--- src/rtl/bus_reg_bank.sv ---
// bus_reg_bank
//    Bank of up to 16 bus-accessible registers on the FPGA bus. Each register
//    is one of four kinds: read/write, read-only, a self-clearing pulse, or a
//    sticky write-1-to-clear status. The block also produces a write strobe per
//    register and an interrupt built from the sticky status bits.
//
// Parameters
//    BUS_WIDTH   data width (8, 16 or 32); registers sit on BUS_WIDTH/8 byte strides
//    NUM_REGS    number of registers, 1..16
//    INIT        flattened reset values, register n at [n*BUS_WIDTH +: BUS_WIDTH]
//                (only read/write registers use it)
//    RO_MASK     bit n set: register n is read-only
//    W1C_MASK    bit n set: register n is sticky write-1-to-clear
//    PULSE_MASK  bit n set: register n clears itself one cycle after a write
//    If several mask bits are set for one register: RO > W1C > PULSE > RW.
//
// Ports
//    i_Bus_Clk      bus clock; all state changes on its rising edge
//    i_Bus_Rst      synchronous active-high reset
//    i_Bus_CS       chip select; one transaction per cycle while high
//    i_Bus_Wr_Rd_n  1 = write, 0 = read
//    i_Bus_Addr8    byte address
//    i_Bus_Wr_Data  write data
//    o_Bus_Rd_Data  read data; holds until the next read
//    o_Bus_Rd_DV    read data valid, one cycle per read
//    i_Reg          read-only values, or set bits for W1C registers
//    o_Reg          register contents (read-only slices are 0)
//    o_Reg_Wr_Stb   one-cycle write strobe per register
//    o_Irq          registered OR of all W1C register bits

module bus_reg_bank #(
   parameter int                             BUS_WIDTH  = 16,
   parameter int                             NUM_REGS   = 4,
   parameter logic [NUM_REGS*BUS_WIDTH-1:0]  INIT       = '0,
   parameter logic [15:0]                    RO_MASK    = 16'h0000,
   parameter logic [15:0]                    W1C_MASK   = 16'h0000,
   parameter logic [15:0]                    PULSE_MASK = 16'h0000
) (
   input  logic                            i_Bus_Clk,
   input  logic                            i_Bus_Rst,
   input  logic                            i_Bus_CS,
   input  logic                            i_Bus_Wr_Rd_n,
   input  logic [7:0]                      i_Bus_Addr8,
   input  logic [BUS_WIDTH-1:0]            i_Bus_Wr_Data,
   output logic [BUS_WIDTH-1:0]            o_Bus_Rd_Data,
   output logic                            o_Bus_Rd_DV,
   input  logic [NUM_REGS*BUS_WIDTH-1:0]   i_Reg,
   output logic [NUM_REGS*BUS_WIDTH-1:0]   o_Reg,
   output logic [NUM_REGS-1:0]             o_Reg_Wr_Stb,
   output logic                            o_Irq
);

   localparam int BYTES = BUS_WIDTH / 8;
   localparam int SHIFT = $clog2(BYTES);

   // Resolve the mode masks once so each register has exactly one kind.
   localparam logic [15:0] RO_M    = RO_MASK;
   localparam logic [15:0] W1C_M   = W1C_MASK & ~RO_MASK;
   localparam logic [15:0] PULSE_M = PULSE_MASK & ~RO_MASK & ~W1C_MASK;
   localparam logic [15:0] RW_M    = ~(RO_M | W1C_M | PULSE_M);

   logic [BUS_WIDTH-1:0] reg_q [NUM_REGS];
   logic [7:0]           idx;
   logic                 idx_valid;
   logic [NUM_REGS-1:0]  wr_hit;
   logic                 rd_hit;
   logic [BUS_WIDTH-1:0] rd_mux;
   logic                 irq_next;

   // Address decode: the byte-lane bits are dropped, so every byte address
   // inside a register's stride selects that register.
   always_comb begin
      idx       = i_Bus_Addr8 >> SHIFT;
      idx_valid = (idx < 8'(NUM_REGS));
      rd_hit    = i_Bus_CS & ~i_Bus_Wr_Rd_n;
      wr_hit    = '0;
      for (int n = 0; n < NUM_REGS; n++) begin
         wr_hit[n] = i_Bus_CS & i_Bus_Wr_Rd_n & idx_valid & (idx == 8'(n));
      end
   end

   // Read mux: read-only registers show their live input, everything else
   // shows the stored value. An out-of-range index matches nothing and reads 0.
   always_comb begin
      rd_mux = '0;
      for (int n = 0; n < NUM_REGS; n++) begin
         if (idx == 8'(n)) begin
            rd_mux = RO_M[n] ? i_Reg[n*BUS_WIDTH +: BUS_WIDTH] : reg_q[n];
         end
      end
   end

   // The interrupt is the OR of the sticky bits as they stand now; it is
   // registered below, so it trails the status registers by one cycle.
   always_comb begin
      irq_next = 1'b0;
      for (int n = 0; n < NUM_REGS; n++) begin
         if (W1C_M[n]) begin
            irq_next = irq_next | (|reg_q[n]);
         end
      end
   end

   // Register storage. W1C registers update every cycle so set inputs are
   // captured even without bus activity; the set term is OR-ed in after the
   // clear so a simultaneous set wins. Pulse registers fall back to 0
   // whenever they are not being written.
   always_ff @(posedge i_Bus_Clk) begin
      if (i_Bus_Rst) begin
         for (int n = 0; n < NUM_REGS; n++) begin
            reg_q[n] <= RW_M[n] ? INIT[n*BUS_WIDTH +: BUS_WIDTH] : '0;
         end
      end else begin
         for (int n = 0; n < NUM_REGS; n++) begin
            if (RO_M[n]) begin
               reg_q[n] <= '0;
            end else if (W1C_M[n]) begin
               reg_q[n] <= (reg_q[n] & ~(wr_hit[n] ? i_Bus_Wr_Data : '0))
                           | i_Reg[n*BUS_WIDTH +: BUS_WIDTH];
            end else if (PULSE_M[n]) begin
               reg_q[n] <= wr_hit[n] ? i_Bus_Wr_Data : '0;
            end else if (wr_hit[n]) begin
               reg_q[n] <= i_Bus_Wr_Data;
            end
         end
      end
   end

   // Bus-side outputs: strobes, read response and the interrupt. Read data
   // only changes on a read so it stays stable between reads.
   always_ff @(posedge i_Bus_Clk) begin
      if (i_Bus_Rst) begin
         o_Reg_Wr_Stb  <= '0;
         o_Bus_Rd_DV   <= 1'b0;
         o_Bus_Rd_Data <= '0;
         o_Irq         <= 1'b0;
      end else begin
         o_Reg_Wr_Stb <= wr_hit;
         o_Bus_Rd_DV  <= rd_hit;
         o_Irq        <= irq_next;
         if (rd_hit) begin
            o_Bus_Rd_Data <= rd_mux;
         end
      end
   end

   for (genvar g = 0; g < NUM_REGS; g++) begin : g_out
      assign o_Reg[g*BUS_WIDTH +: BUS_WIDTH] = reg_q[g];
   end

endmodule

--- config.mk ---
export PLATFORM = ihp-sg13g2
export DESIGN_NAME = bus_reg_bank
export DESIGN_NICKNAME = d
export VERILOG_FILES = /design/src/rtl/bus_reg_bank.sv
export SDC_FILE = /design/constraint.sdc
export NUM_CORES = 1
export LEC_CHECK = 0
export ABC_AREA = 1
export BUFFER_PORTS_ARGS = -buffer_cell sg13g2_buf_4
export CAP_MARGIN = 20
export CORE_UTILIZATION = 30
export DETAILED_ROUTE_END_ITERATION = 7
export PLACE_DENSITY = 0.59
export SLEW_MARGIN = 15
export SYNTH_ARGS = -nofsm -noshare
export SYNTH_HDL_FRONTEND = slang
export SYNTH_SLANG_ARGS = --single-unit
--- constraint.sdc ---
create_clock -name i_Bus_Clk -period 2.27 [get_ports i_Bus_Clk]
set_clock_uncertainty 0.1 [all_clocks]
set_input_delay 0.3405 -clock i_Bus_Clk [delete_from_list [all_inputs] [get_ports i_Bus_Clk]]
set_output_delay 0.3405 -clock i_Bus_Clk [all_outputs]
set_load 0.01 [all_outputs]
==> metrics.txt, run 1 <==
status=complete, but fails checks; violated checks=fanout limit; TNS Setup=0 ns; critical path class=input pin to flip-flop; max-fanout violation count=1; Post-Route WL=roughly 18 mm; Post-CTS Setup Bufs=0; DR WL Metal4=536 um; CP top delay family=simple AND/OR/NAND/NOR gates; Mapped Cells=around 470; die width=between 150 and 200 um; TritonCTS clock tree=built; pin count of the biggest net entering global routing=17; die area=approximately 36000 um2; RSZ-0062 raised after global routing=false; Layout area overhead=42.0%; clock buffer count from CTS=17; CTS resizes=0; vias post-DR=approximately 3600; Slowest-stage cell, CP=nor3_2; FF+latch count, synth=85; initial antenna violation count=0; tapcells inserted=0; post-synthesis average cell area=between 15 and 20 um2; Crit Path Max Fanout=8; main area contributors after synthesis=dfrbpq_1, nand2_1, nand3_1; Pre-antenna DRT Iters=4; clock root buffer=buf_8; Finished Layout Cells=slightly above 700; Worst EP arrival=~1.5 ns; GRT Overall Usage=6.93%; Placement Setup Slack=0.485 ns; DRT Metal2 WL=9.86 mm; CTS Buffer Depth=2; worst slew pin tran=approximately 0.37 ns; Fmax=~0.7 GHz; maximum VDD drop=approximately 4.9 mV; most frequent CP cell=nand2_1; Row Count=40; Worst Setup End Kind=flip-flop; post-route ant nets=0; setup violators final=0; hold_buf cts=0; placer congestion estimate=0.518; worst-path cell chain=buf_4 -> nor2_2 -> nand2_1 -> nor3_2 -> nand2_2 -> nor3_2 -> buf_2 -> nand2_1 -> nand2_1; final net count=between 700 and 800; Power Density=364 nW/um2; Pleak=880 nW; vias in the first global route=3813; Initial Utilization=between 30% and 40%; # IOs=approximately 180; DRC=0; synthesis warning total=1; DR iter-0 viols=around 250; DP Wirelength=approximately 15 mm; Max-slew headroom=85.1%; Reg clk slew, reported paths=0.03 ns; CP max stage delay=between 0.3 and 0.4 ns; n_diodes=0; Slew Limit Fails=0; H-tree depth=4; Inst Count DP=676; top cell type's share of synthesized area=around 57%; Clock Latency Late Sink=0.30 ns; total core area=23500 um2; first-pass GRT wire length=between 20 and 30 mm; global route overflow=0; Vias per Instance=5.17; port buffer count=between 100 and 150; Yosys top cell by area=dfrbpq_1; average wire per standard cell=roughly 26 um; Final Hold Viols=0; CTS sink count=85; Hold Crit Class=input pin to flip-flop; DR WL Metal3=around 8.1 mm; post-synthesis sequential area ratio=a little under three fifths; share of layout cells above drive strength 1=roughly a fifth; total of max-cap violations=0; Critical Path RT=2.35 ns; Period minus WS final=~1.4 ns; setup ws final=~0.85 ns; Fill cells=~1500; Critical path buffers and inverters=2; Tcrit/Tclk final=between 60% and 70%; startpoint types=input pin; Cell Area, Synth=7300 um2; Yosys cell types=21; Die Height=191 um
==> area by class of cell <==
type | instances | area (um2) | area share, %
clock inverter | 11 | 59.9 | 0.577
inverter | 41 | 223 | 2.15
clock buffer | 17 | 749 | 7.22
timing repair buffer | 150 | 1900 | 18.3
tie | 86 | 624 | 6.02
sequential | 85 | 4160 | 40.1
multi-input combinational | 314 | 2650 | 25.6
==> sequential cells by signal, indices dropped and copies added (netlist names) <==
| register | flops |
|---|---|
| o_Bus_Rd_DV | 1 |
| o_Bus_Rd_Data | 16 |
| reg_q | 64 |
| o_Reg_Wr_Stb | 4 |
==> placed cells by master (no fill, tap or decap) <==
| cell | n |
|---|---|
| nand2_1 | 133 |
| buf_4 | 111 |
| dfrbpq_1 | 85 |
| tiehi | 85 |
| nand3_1 | 64 |
| inv_1 | 52 |
| nor2b_1 | 36 |
| buf_1 | 36 |
| o21ai_1 | 32 |
| a21oi_1 | 29 |
| buf_16 | 16 |
| nor2_1 | 5 |
| nor3_2 | 4 |
| nor2_2 | 3 |
| a21oi_2 | 3 |
| buf_2 | 3 |
| nand2_2 | 2 |
| nor3_1 | 1 |
| or2_1 | 1 |
| nand2b_1 | 1 |
| tielo | 1 |
| buf_8 | 1 |
==> tightest hold or removal path, stage by stage <==
cell and delay (ns):
buf_4 0.06, nand2_1 0.04, nand2_1 0.04
==> metrics by stage <==
stage / power, mW / area, um2 / utilization [%] / hold slack (ns)
after floorplan: 2.15 / 7910 / - / 0.199
after global placement: 2.23 / 9560 / 40.7 / 0.194
after detailed placement: 2.23 / 9560 / 40.7 / 0.194
after CTS: 3.80 / 10400 / 44.1 / 0.0995
after global routing: 3.88 / 10400 / 44.1 / 0.0977
final: 3.78 / 10400 / 44.1 / 0.115
==> path summary, 6_finish.rpt <==
| check | startpoint | to | slack (ns) | depth (start not counted) |
|---|---|---|---|---|
| worst max-delay path | i_Bus_Addr8[7] | reg_q[0][5] | 0.85 | 9 |
| worst min-delay path | i_Bus_Wr_Data[2] | reg_q[0][2] | 0.11 | 3 |
| worst max register to register | reg_q[1][3] | o_Bus_Rd_Data[3] | 1.50 | 4 |
| worst min register to register | reg_q[0][10] | reg_q[0][10] | 0.20 | 2 |
==> report_power, final <==
group	switching [mW]	internal, mW
Combinational	0.0918	0.0632
Sequential	0.00593	2.05
Clock	0.497	1.07
Total	0.594	3.18
==> layer usage <==
layer   part of all wire, %  up-vias  track usage [%]
Metal1                    -     1945                -
Metal2                   53     1624             17.3
Metal3                   44       72             10.9
Metal4                  2.9        0            0.208
Metal5                    0        -                0
==> cell usage after synthesis <==
cell and count:
a21oi_1 29, a21oi_2 3, buf_1 14, buf_2 9
buf_4 3, buf_8 1, dfrbpq_1 85, inv_1 41
nand2_1 133, nand2_2 2, nand2b_1 1, nand3_1 64
nor2_1 5, nor2_2 3, nor2b_1 36, nor3_1 1
nor3_2 4, o21ai_1 32, or2_1 1, tiehi 1
tielo 1
==> cells by family (layout without fill, tap and decap cells) <==
logic type / after synthesis / after routing / synth area share [%]
AO/OA/AOI/OAI: 64 / 64 / 8.17
buffers and inverters: 68 / 219 / 6.48
flip-flops: 85 / 85 / 57.0
other: 2 / 86 / 0.199
AND/OR/NAND/NOR: 250 / 250 / 28.1
(Power assumes the default switching activity.)
==> inputs of run 2 (changes only) <==
clock period = 1.35 ns   (was 2.27 ns; I/O delays follow)
==> metrics.txt, run 2 (synthesized netlist as in run 1, its figures left out) <==
H-tree depth=4 (unchanged); pin count of the biggest net entering global routing=17 (unchanged); Fill cells=1445 (-1.8%); clock root buffer=buf_8; Reg clk slew, reported paths=0.03 ns (about the same); internal power=5.38 mW (+69%); reg-to-reg critical path startpoint=reg_q[0][14]; Max-slew headroom=90.7% (+5.6 points); max-fanout violation count=1 (unchanged); Pleak=859 nW (-2.4%); maximum VDD drop=23.1 mV (+370%); Row Count=40 (unchanged); R2R Setup Slk=0.58 ns (-0.92 ns); worst slew pin tran=0.233 ns (-0.139 ns); DP Wirelength=15.1 mm (+1.1%); setup ws final=0.192 ns (-0.653 ns); commonest non-fill, non-tap cell in the layout=nand2_1; startpoint types=input pin; Switch Pwr=1.01 mW (+70%); Largest register FFs=64 (unchanged); Reg area=4160 um2 (unchanged); vias in the first global route=3874 (+1.6%); status=complete, but fails checks; Finished Layout Cells=737 (+4.7%); CTS sink count=85 (unchanged); Worst Hold Depth=4 (+1); Post-CTS Setup Bufs=0 (unchanged); global route overflow=0 (unchanged); vias post-DR=3731 (+2.5%); power share of the combinational group=4.7% (+0.6 points); # IOs=178 (unchanged); Hold Crit Class=input pin to flip-flop; Post-Route WL=18.9 mm (+2.2%); Final Core Density=46.1% (+2.0 points); DR iter-0 viols=202 (-18%); first-pass GRT wire length=28.2 mm (+2.3%); Placement Cell Area=9770 um2 (+2.1%); n_diodes=0 (unchanged); Period minus WS final=~1.2 ns; Placement Setup Slack=-0.0949 ns (-0.580 ns); total of max-cap violations=0 (unchanged); Largest Register=reg_q; Initial Utilization=31.1% (unchanged); CTS Buffer Depth=2 (unchanged); Layout area overhead=48.4%; Worst Setup End Kind=flip-flop; Sequential Power Share=54.0% (-0.4 points); die width=191 um (unchanged); share of layout cells above drive strength 1=22.1% (+1.8 points); total core area=23500 um2 (unchanged); setup violators final=0 (unchanged); tapcells inserted=0 (unchanged); Die Height=191 um (unchanged); die area=36500 um2 (unchanged); crit path to=reg_q[0][4]; Inst Count DP=693 (+2.5%); Clk pwr share=41.3% (-0.2 points); Worst EP arrival=1.23 ns (-0.28 ns); cell area after layout=10800 um2 (+4.5%); Worst R2R Path Depth=4 (unchanged); Clock Latency Late Sink=0.31 ns (about the same); GRT Overall Usage=7.05% (+0.12 points); Fmax=~0.86 GHz; Vias per Instance=5.06 (-2.1%); switching share of power=15.8% (+0.077 points); r2r endpoint=o_Bus_Rd_Data[14]; critical path class=input pin to flip-flop; Pre-antenna DRT Iters=4 (unchanged); RSZ-0062 raised after global routing=false; average wire per standard cell=25.6 um (-2.3%); DRC=0 (unchanged); Crit Path Max Fanout=6 (-2); post-route ant nets=0 (unchanged); hold_ws=0.124 ns (+0.00933 ns); TritonCTS clock tree=built; top flop regs=reg_q: 64 flops, o_Bus_Rd_Data: 16 flops, o_Reg_Wr_Stb: 4 flops; Final Hold Viols=0 (unchanged); clock buffer count from CTS=17 (unchanged); Critical Path RT=1.42 ns (-0.93 ns); crit path from=i_Bus_Addr8[4]; commonest cells after routing, fill and taps aside=nand2_1, buf_4, dfrbpq_1, tiehi, nand3_1; placer congestion estimate=0.522 (+0.73%); initial antenna violation count=0 (unchanged); Power Density=590 nW/um2 (+62%); port buffer count=111 (unchanged); violated checks=fanout limit; Slew Limit Fails=0 (unchanged); Tcrit/Tclk final=a little under nine tenths; area of the multi-input gates=2650 um2 (unchanged); final net count=820 (+4.2%)
## run 2: cell types whose count changed in the layout (fill, tap and decap cells not counted)
cell           delta
buf_1             -3
buf_2            +17
buf_8             +3
dlygate4sd3_1    +16
## run 2: per-stage QoR
| step | setup TNS [ns] | power, mW |
|---|---|---|
| 2_1_floorplan | 0 | 3.61 |
| 3_3_place_gp | -1.22 | 3.75 |
| 3_5_place_dp | -1.82 | 3.76 |
| 4_1_cts | 0 | 6.44 |
| 5_1_grt | 0 | 6.60 |
| 6_report | 0 | 6.40 |
## run 2: per-layer routing
layer / global-route usage (%) / wire length (um)
Metal2: 18.0 / 10200
Metal3: 10.9 / 8060
Metal4: 0 / 588
Metal5: 0 / 0
## run 2: worst min path at each step
stage / startpoint / end
floorplan: reg_q[2][5] / reg_q[2][5]
global placement: reg_q[3][5] / reg_q[3][5]
detailed placement: reg_q[3][8] / reg_q[3][8]
CTS: i_Bus_Rst / reg_q[0][13]
global route: i_Bus_Rst / o_Reg_Wr_Stb[2]
finish: i_Bus_Rst / reg_q[0][13]
## run 2: layout make-up
cell class                 instances  share of cell area [%]
sequential                        85                    38.4
multi-input combinational        314                    24.5
timing repair buffer             183                    21.8
clock buffer                      17                    6.91
tie                               86                    5.76
inverter                          41                    2.06
clock inverter                    11                   0.552
## run 2: critical path, stage by stage
cell and delay [ns]:
buf_4 0.06, or2_1 0.12, nor3_2 0.21, nand2_2 0.12, nor3_2 0.21, buf_2 0.19, nand2_1 0.07, nand2_1 0.04
## run 2: repair_timing
item	4_1_cts	5_1_grt
resized for setup	0	0
hold endpoints to repair	39	0
hold buffers	16	0
## run 2: power by group through the flow
stage          combinational [mW]  clock, mW  sequential [mW]
2_1_floorplan               0.123          0             3.49
4_1_cts                     0.300       2.69             3.45
5_1_grt                     0.333       2.82             3.45
6_report                    0.301       2.64             3.45
3_5_place_dp                0.269          0             3.49
3_3_place_gp                0.267          0             3.49
==> inputs of run 3 (changes only) <==
ABC_AREA = unset   (was 1)
CORE_MARGIN = 24   (was unset)
==> metrics.txt, run 3 <==
Finished Layout Cells=585 (-21%); Largest register FFs=64 (unchanged); Layout area overhead=41.7%; # IOs=178 (unchanged); setup violators final=0 (unchanged); status=complete, but fails checks; Pre-antenna DRT Iters=4 (unchanged); r2r endpoint=o_Bus_Rd_Data[10]; Power Density=582 nW/um2 (-1.4%); Main synth FF type=dfrbpq_1; clock buffer count from CTS=17 (unchanged); clock root buffer=buf_8; GRT Overall Usage=5.51% (-1.5 points); pin count of the biggest net entering global routing=17 (unchanged); area of the multi-input gates=3070 um2 (+16%); Cell Area, Synth=7600 um2 (+4.1%); Tcrit/Tclk final=90.2% (+4.4 points); H-tree depth=4 (unchanged); Initial Utilization=30.9% (-0.19 points); top flop regs=reg_q: 64 flops, o_Bus_Rd_Data: 16 flops, o_Reg_Wr_Stb: 4 flops; global route overflow=0 (unchanged); initial antenna violation count=0 (unchanged); final net count=668 (-19%); post-synthesis sequential area ratio=54.8% (-2.2 points); share of layout cells above drive strength 1=25.8% (+3.7 points); CTS Buffer Depth=2 (unchanged); Slew Limit Fails=0 (unchanged); Inst Count DP=556 (-20%); cell area after layout=10800 um2 (-0.57%); placer congestion estimate=0.520 (-0.23%); Worst Min Path Start=i_Bus_Wr_Rd_n; Fmax=0.821 GHz (-4.9%); Worst Hold Depth=3 (-1); tapcells inserted=0 (unchanged); top cells by count, synth=dfrbpq_1, nor2b_1, mux2_1, nor3_1, inv_1; top cell type's share of synthesized area=54.8% (-2.2 points); Reg clk slew, reported paths=0.03 ns (about the same); DRC=0 (unchanged); violated checks=fanout limit; most common cell in the netlist=dfrbpq_1; first-pass GRT wire length=25.6 mm (-9.4%); Row Count=41 (+2.5%); Placement Cell Area=9950 um2 (+1.9%); Vias per Instance=5.09 (+0.49%); Yosys cell types=20 (-4.8%); die area=42900 um2 (+18%); R2R Setup Slk=0.62 ns (+0.04 ns); die width=207 um (+8.5%); Post-Route WL=17.3 mm (-8.5%); DP Wirelength=13.9 mm (-7.9%); Clock Latency Late Sink=0.29 ns (-0.02 ns); average wire per standard cell=29.5 um (+15%); Fill cells=1470 (+1.7%); vias in the first global route=3337 (-14%); Mapped Cells=346 (-26%); main area contributors after synthesis=dfrbpq_1, mux2_1, nor2b_1; commonest non-fill, non-tap cell in the layout=buf_4; TritonCTS clock tree=built; post-route ant nets=0 (unchanged); Max-slew headroom=89.2% (-1.5 points); startpoint types=input pin; n_diodes=0 (unchanged); Final Hold Viols=0 (unchanged); critical path class=input pin to flip-flop; RSZ-0062 raised after global routing=false; Yosys top cell by area=dfrbpq_1; commonest cells after routing, fill and taps aside=buf_4, dfrbpq_1, tiehi; maximum VDD drop=7.90 mV (-66%); Largest Register=reg_q; total of max-cap violations=0 (unchanged); Hold Crit Class=input pin to flip-flop; Post-CTS Setup Bufs=0 (unchanged); DR iter-0 viols=124 (-39%); reg-to-reg critical path startpoint=reg_q[2][10]; max-fanout violation count=1 (unchanged); post-synthesis average cell area=22.0 um2 (+41%); Critical Path RT=1.43 ns (about the same); Pleak=944 nW (+9.8%); Reg area=4160 um2 (unchanged); hold worst-path end=o_Bus_Rd_DV; CTS sink count=85 (unchanged); Die Height=207 um (+8.5%); Final Core Density=43.8% (-2.3 points); worst slew pin tran=0.272 ns (+0.0383 ns); Period minus WS final=1.22 ns (+0.0599 ns); FF+latch count, synth=85 (unchanged); port buffer count=111 (unchanged); vias post-DR=2976 (-20%); total core area=24600 um2 (+4.7%); Worst Setup End Kind=flip-flop; synthesis warning total=1 (unchanged); Crit Path Max Fanout=8 (+2); Worst EP arrival=1.30 ns (+0.07 ns); Worst R2R Path Depth=2 (-2)
==> run 3: changes by cell type after synthesis, moves of 4 or more <==
cell     before  now
nand2_1     133    0
mux4_1        0   16
inv_1        41   17
nor3_2        4    0
mux2_1        0   64
a21o_1        0   16
nor2b_1      36   83
nand3_1      64    3
o21ai_1      32    0
a21oi_1      29    0
nor3_1        1   19
nand4_1       0    4
==> run 3: worst max-delay path by stage <==
stage	from	endpoint	cells after the start
floorplan	i_Bus_Rst	o_Bus_Rd_Data[0]	5
global placement	i_Bus_Addr8[7]	reg_q[3][2]	5
detailed placement	i_Bus_Addr8[7]	reg_q[3][2]	5
CTS	i_Bus_CS	o_Bus_Rd_Data[9]	6
global route	i_Bus_CS	o_Bus_Rd_Data[14]	6
finish	i_Bus_CS	o_Bus_Rd_Data[9]	6
==> run 3: metal layers <==
layer	part of all wire, %	vias to the layer above	global-route usage, %	routed length [um]
Metal1	-	1657	-	-
Metal2	55	1304	13.4	9580
Metal3	44	15	9.07	7660
Metal4	0.20	0	0	35
Metal5	0	-	0	0
==> run 3: stage by stage <==
step	total power [mW]	hold slack, ns	setup TNS (ns)	setup WS [ns]
3_3_place_gp	3.68	0.245	-0.569	-0.0645
3_5_place_dp	3.68	0.243	-0.643	-0.0736
6_report	6.27	0.0353	0	0.132
2_1_floorplan	3.59	0.212	0	0.160
5_1_grt	6.45	0.0290	0	0.0880
4_1_cts	6.32	0.0141	0	0.131
==> run 3: cell families (layout without fill, tap and decap cells) <==
logic type,count (synthesis),count (layout),share of synthesized area [%]
and+or+nand+nor,119,119,14.4
DFF,85,85,54.8
muxes,80,80,23.3
buffers and inverters,44,199,4.65
AOI/OAI and AO/OA,16,16,2.67
other,2,86,0.191
==> run 3: area by class of cell <==
type | count | share of cell area, %
sequential | 85 | 38.6
multi-input combinational | 215 | 28.5
timing repair buffer | 154 | 18.7
clock buffer | 17 | 6.95
tie | 86 | 5.79
inverter | 17 | 0.859
clock inverter | 11 | 0.556
==> run 3: repair_timing <==
action | in CTS | in global routing
endpoints found under the setup margin | 0 | 0
gates resized for setup | 0 | 0
hold buffers | 1 | 0
endpoints found under the hold margin | 1 | 0
==> run 3: worst max-delay path, cell delays in order <==
cell and delay, ns:
buf_4 0.07, dlygate4sd3_1 0.36, nand2b_1 0.09, nor4_2 0.24, buf_4 0.21, a21o_1 0.12
==> run 3: power by group <==
group	switching, mW	internal [mW]	total, mW
Combinational	0.120	0.121	0.241
Clock	0.816	1.80	2.61
Sequential	0.00142	3.41	3.41
Total	0.937	5.33	6.27
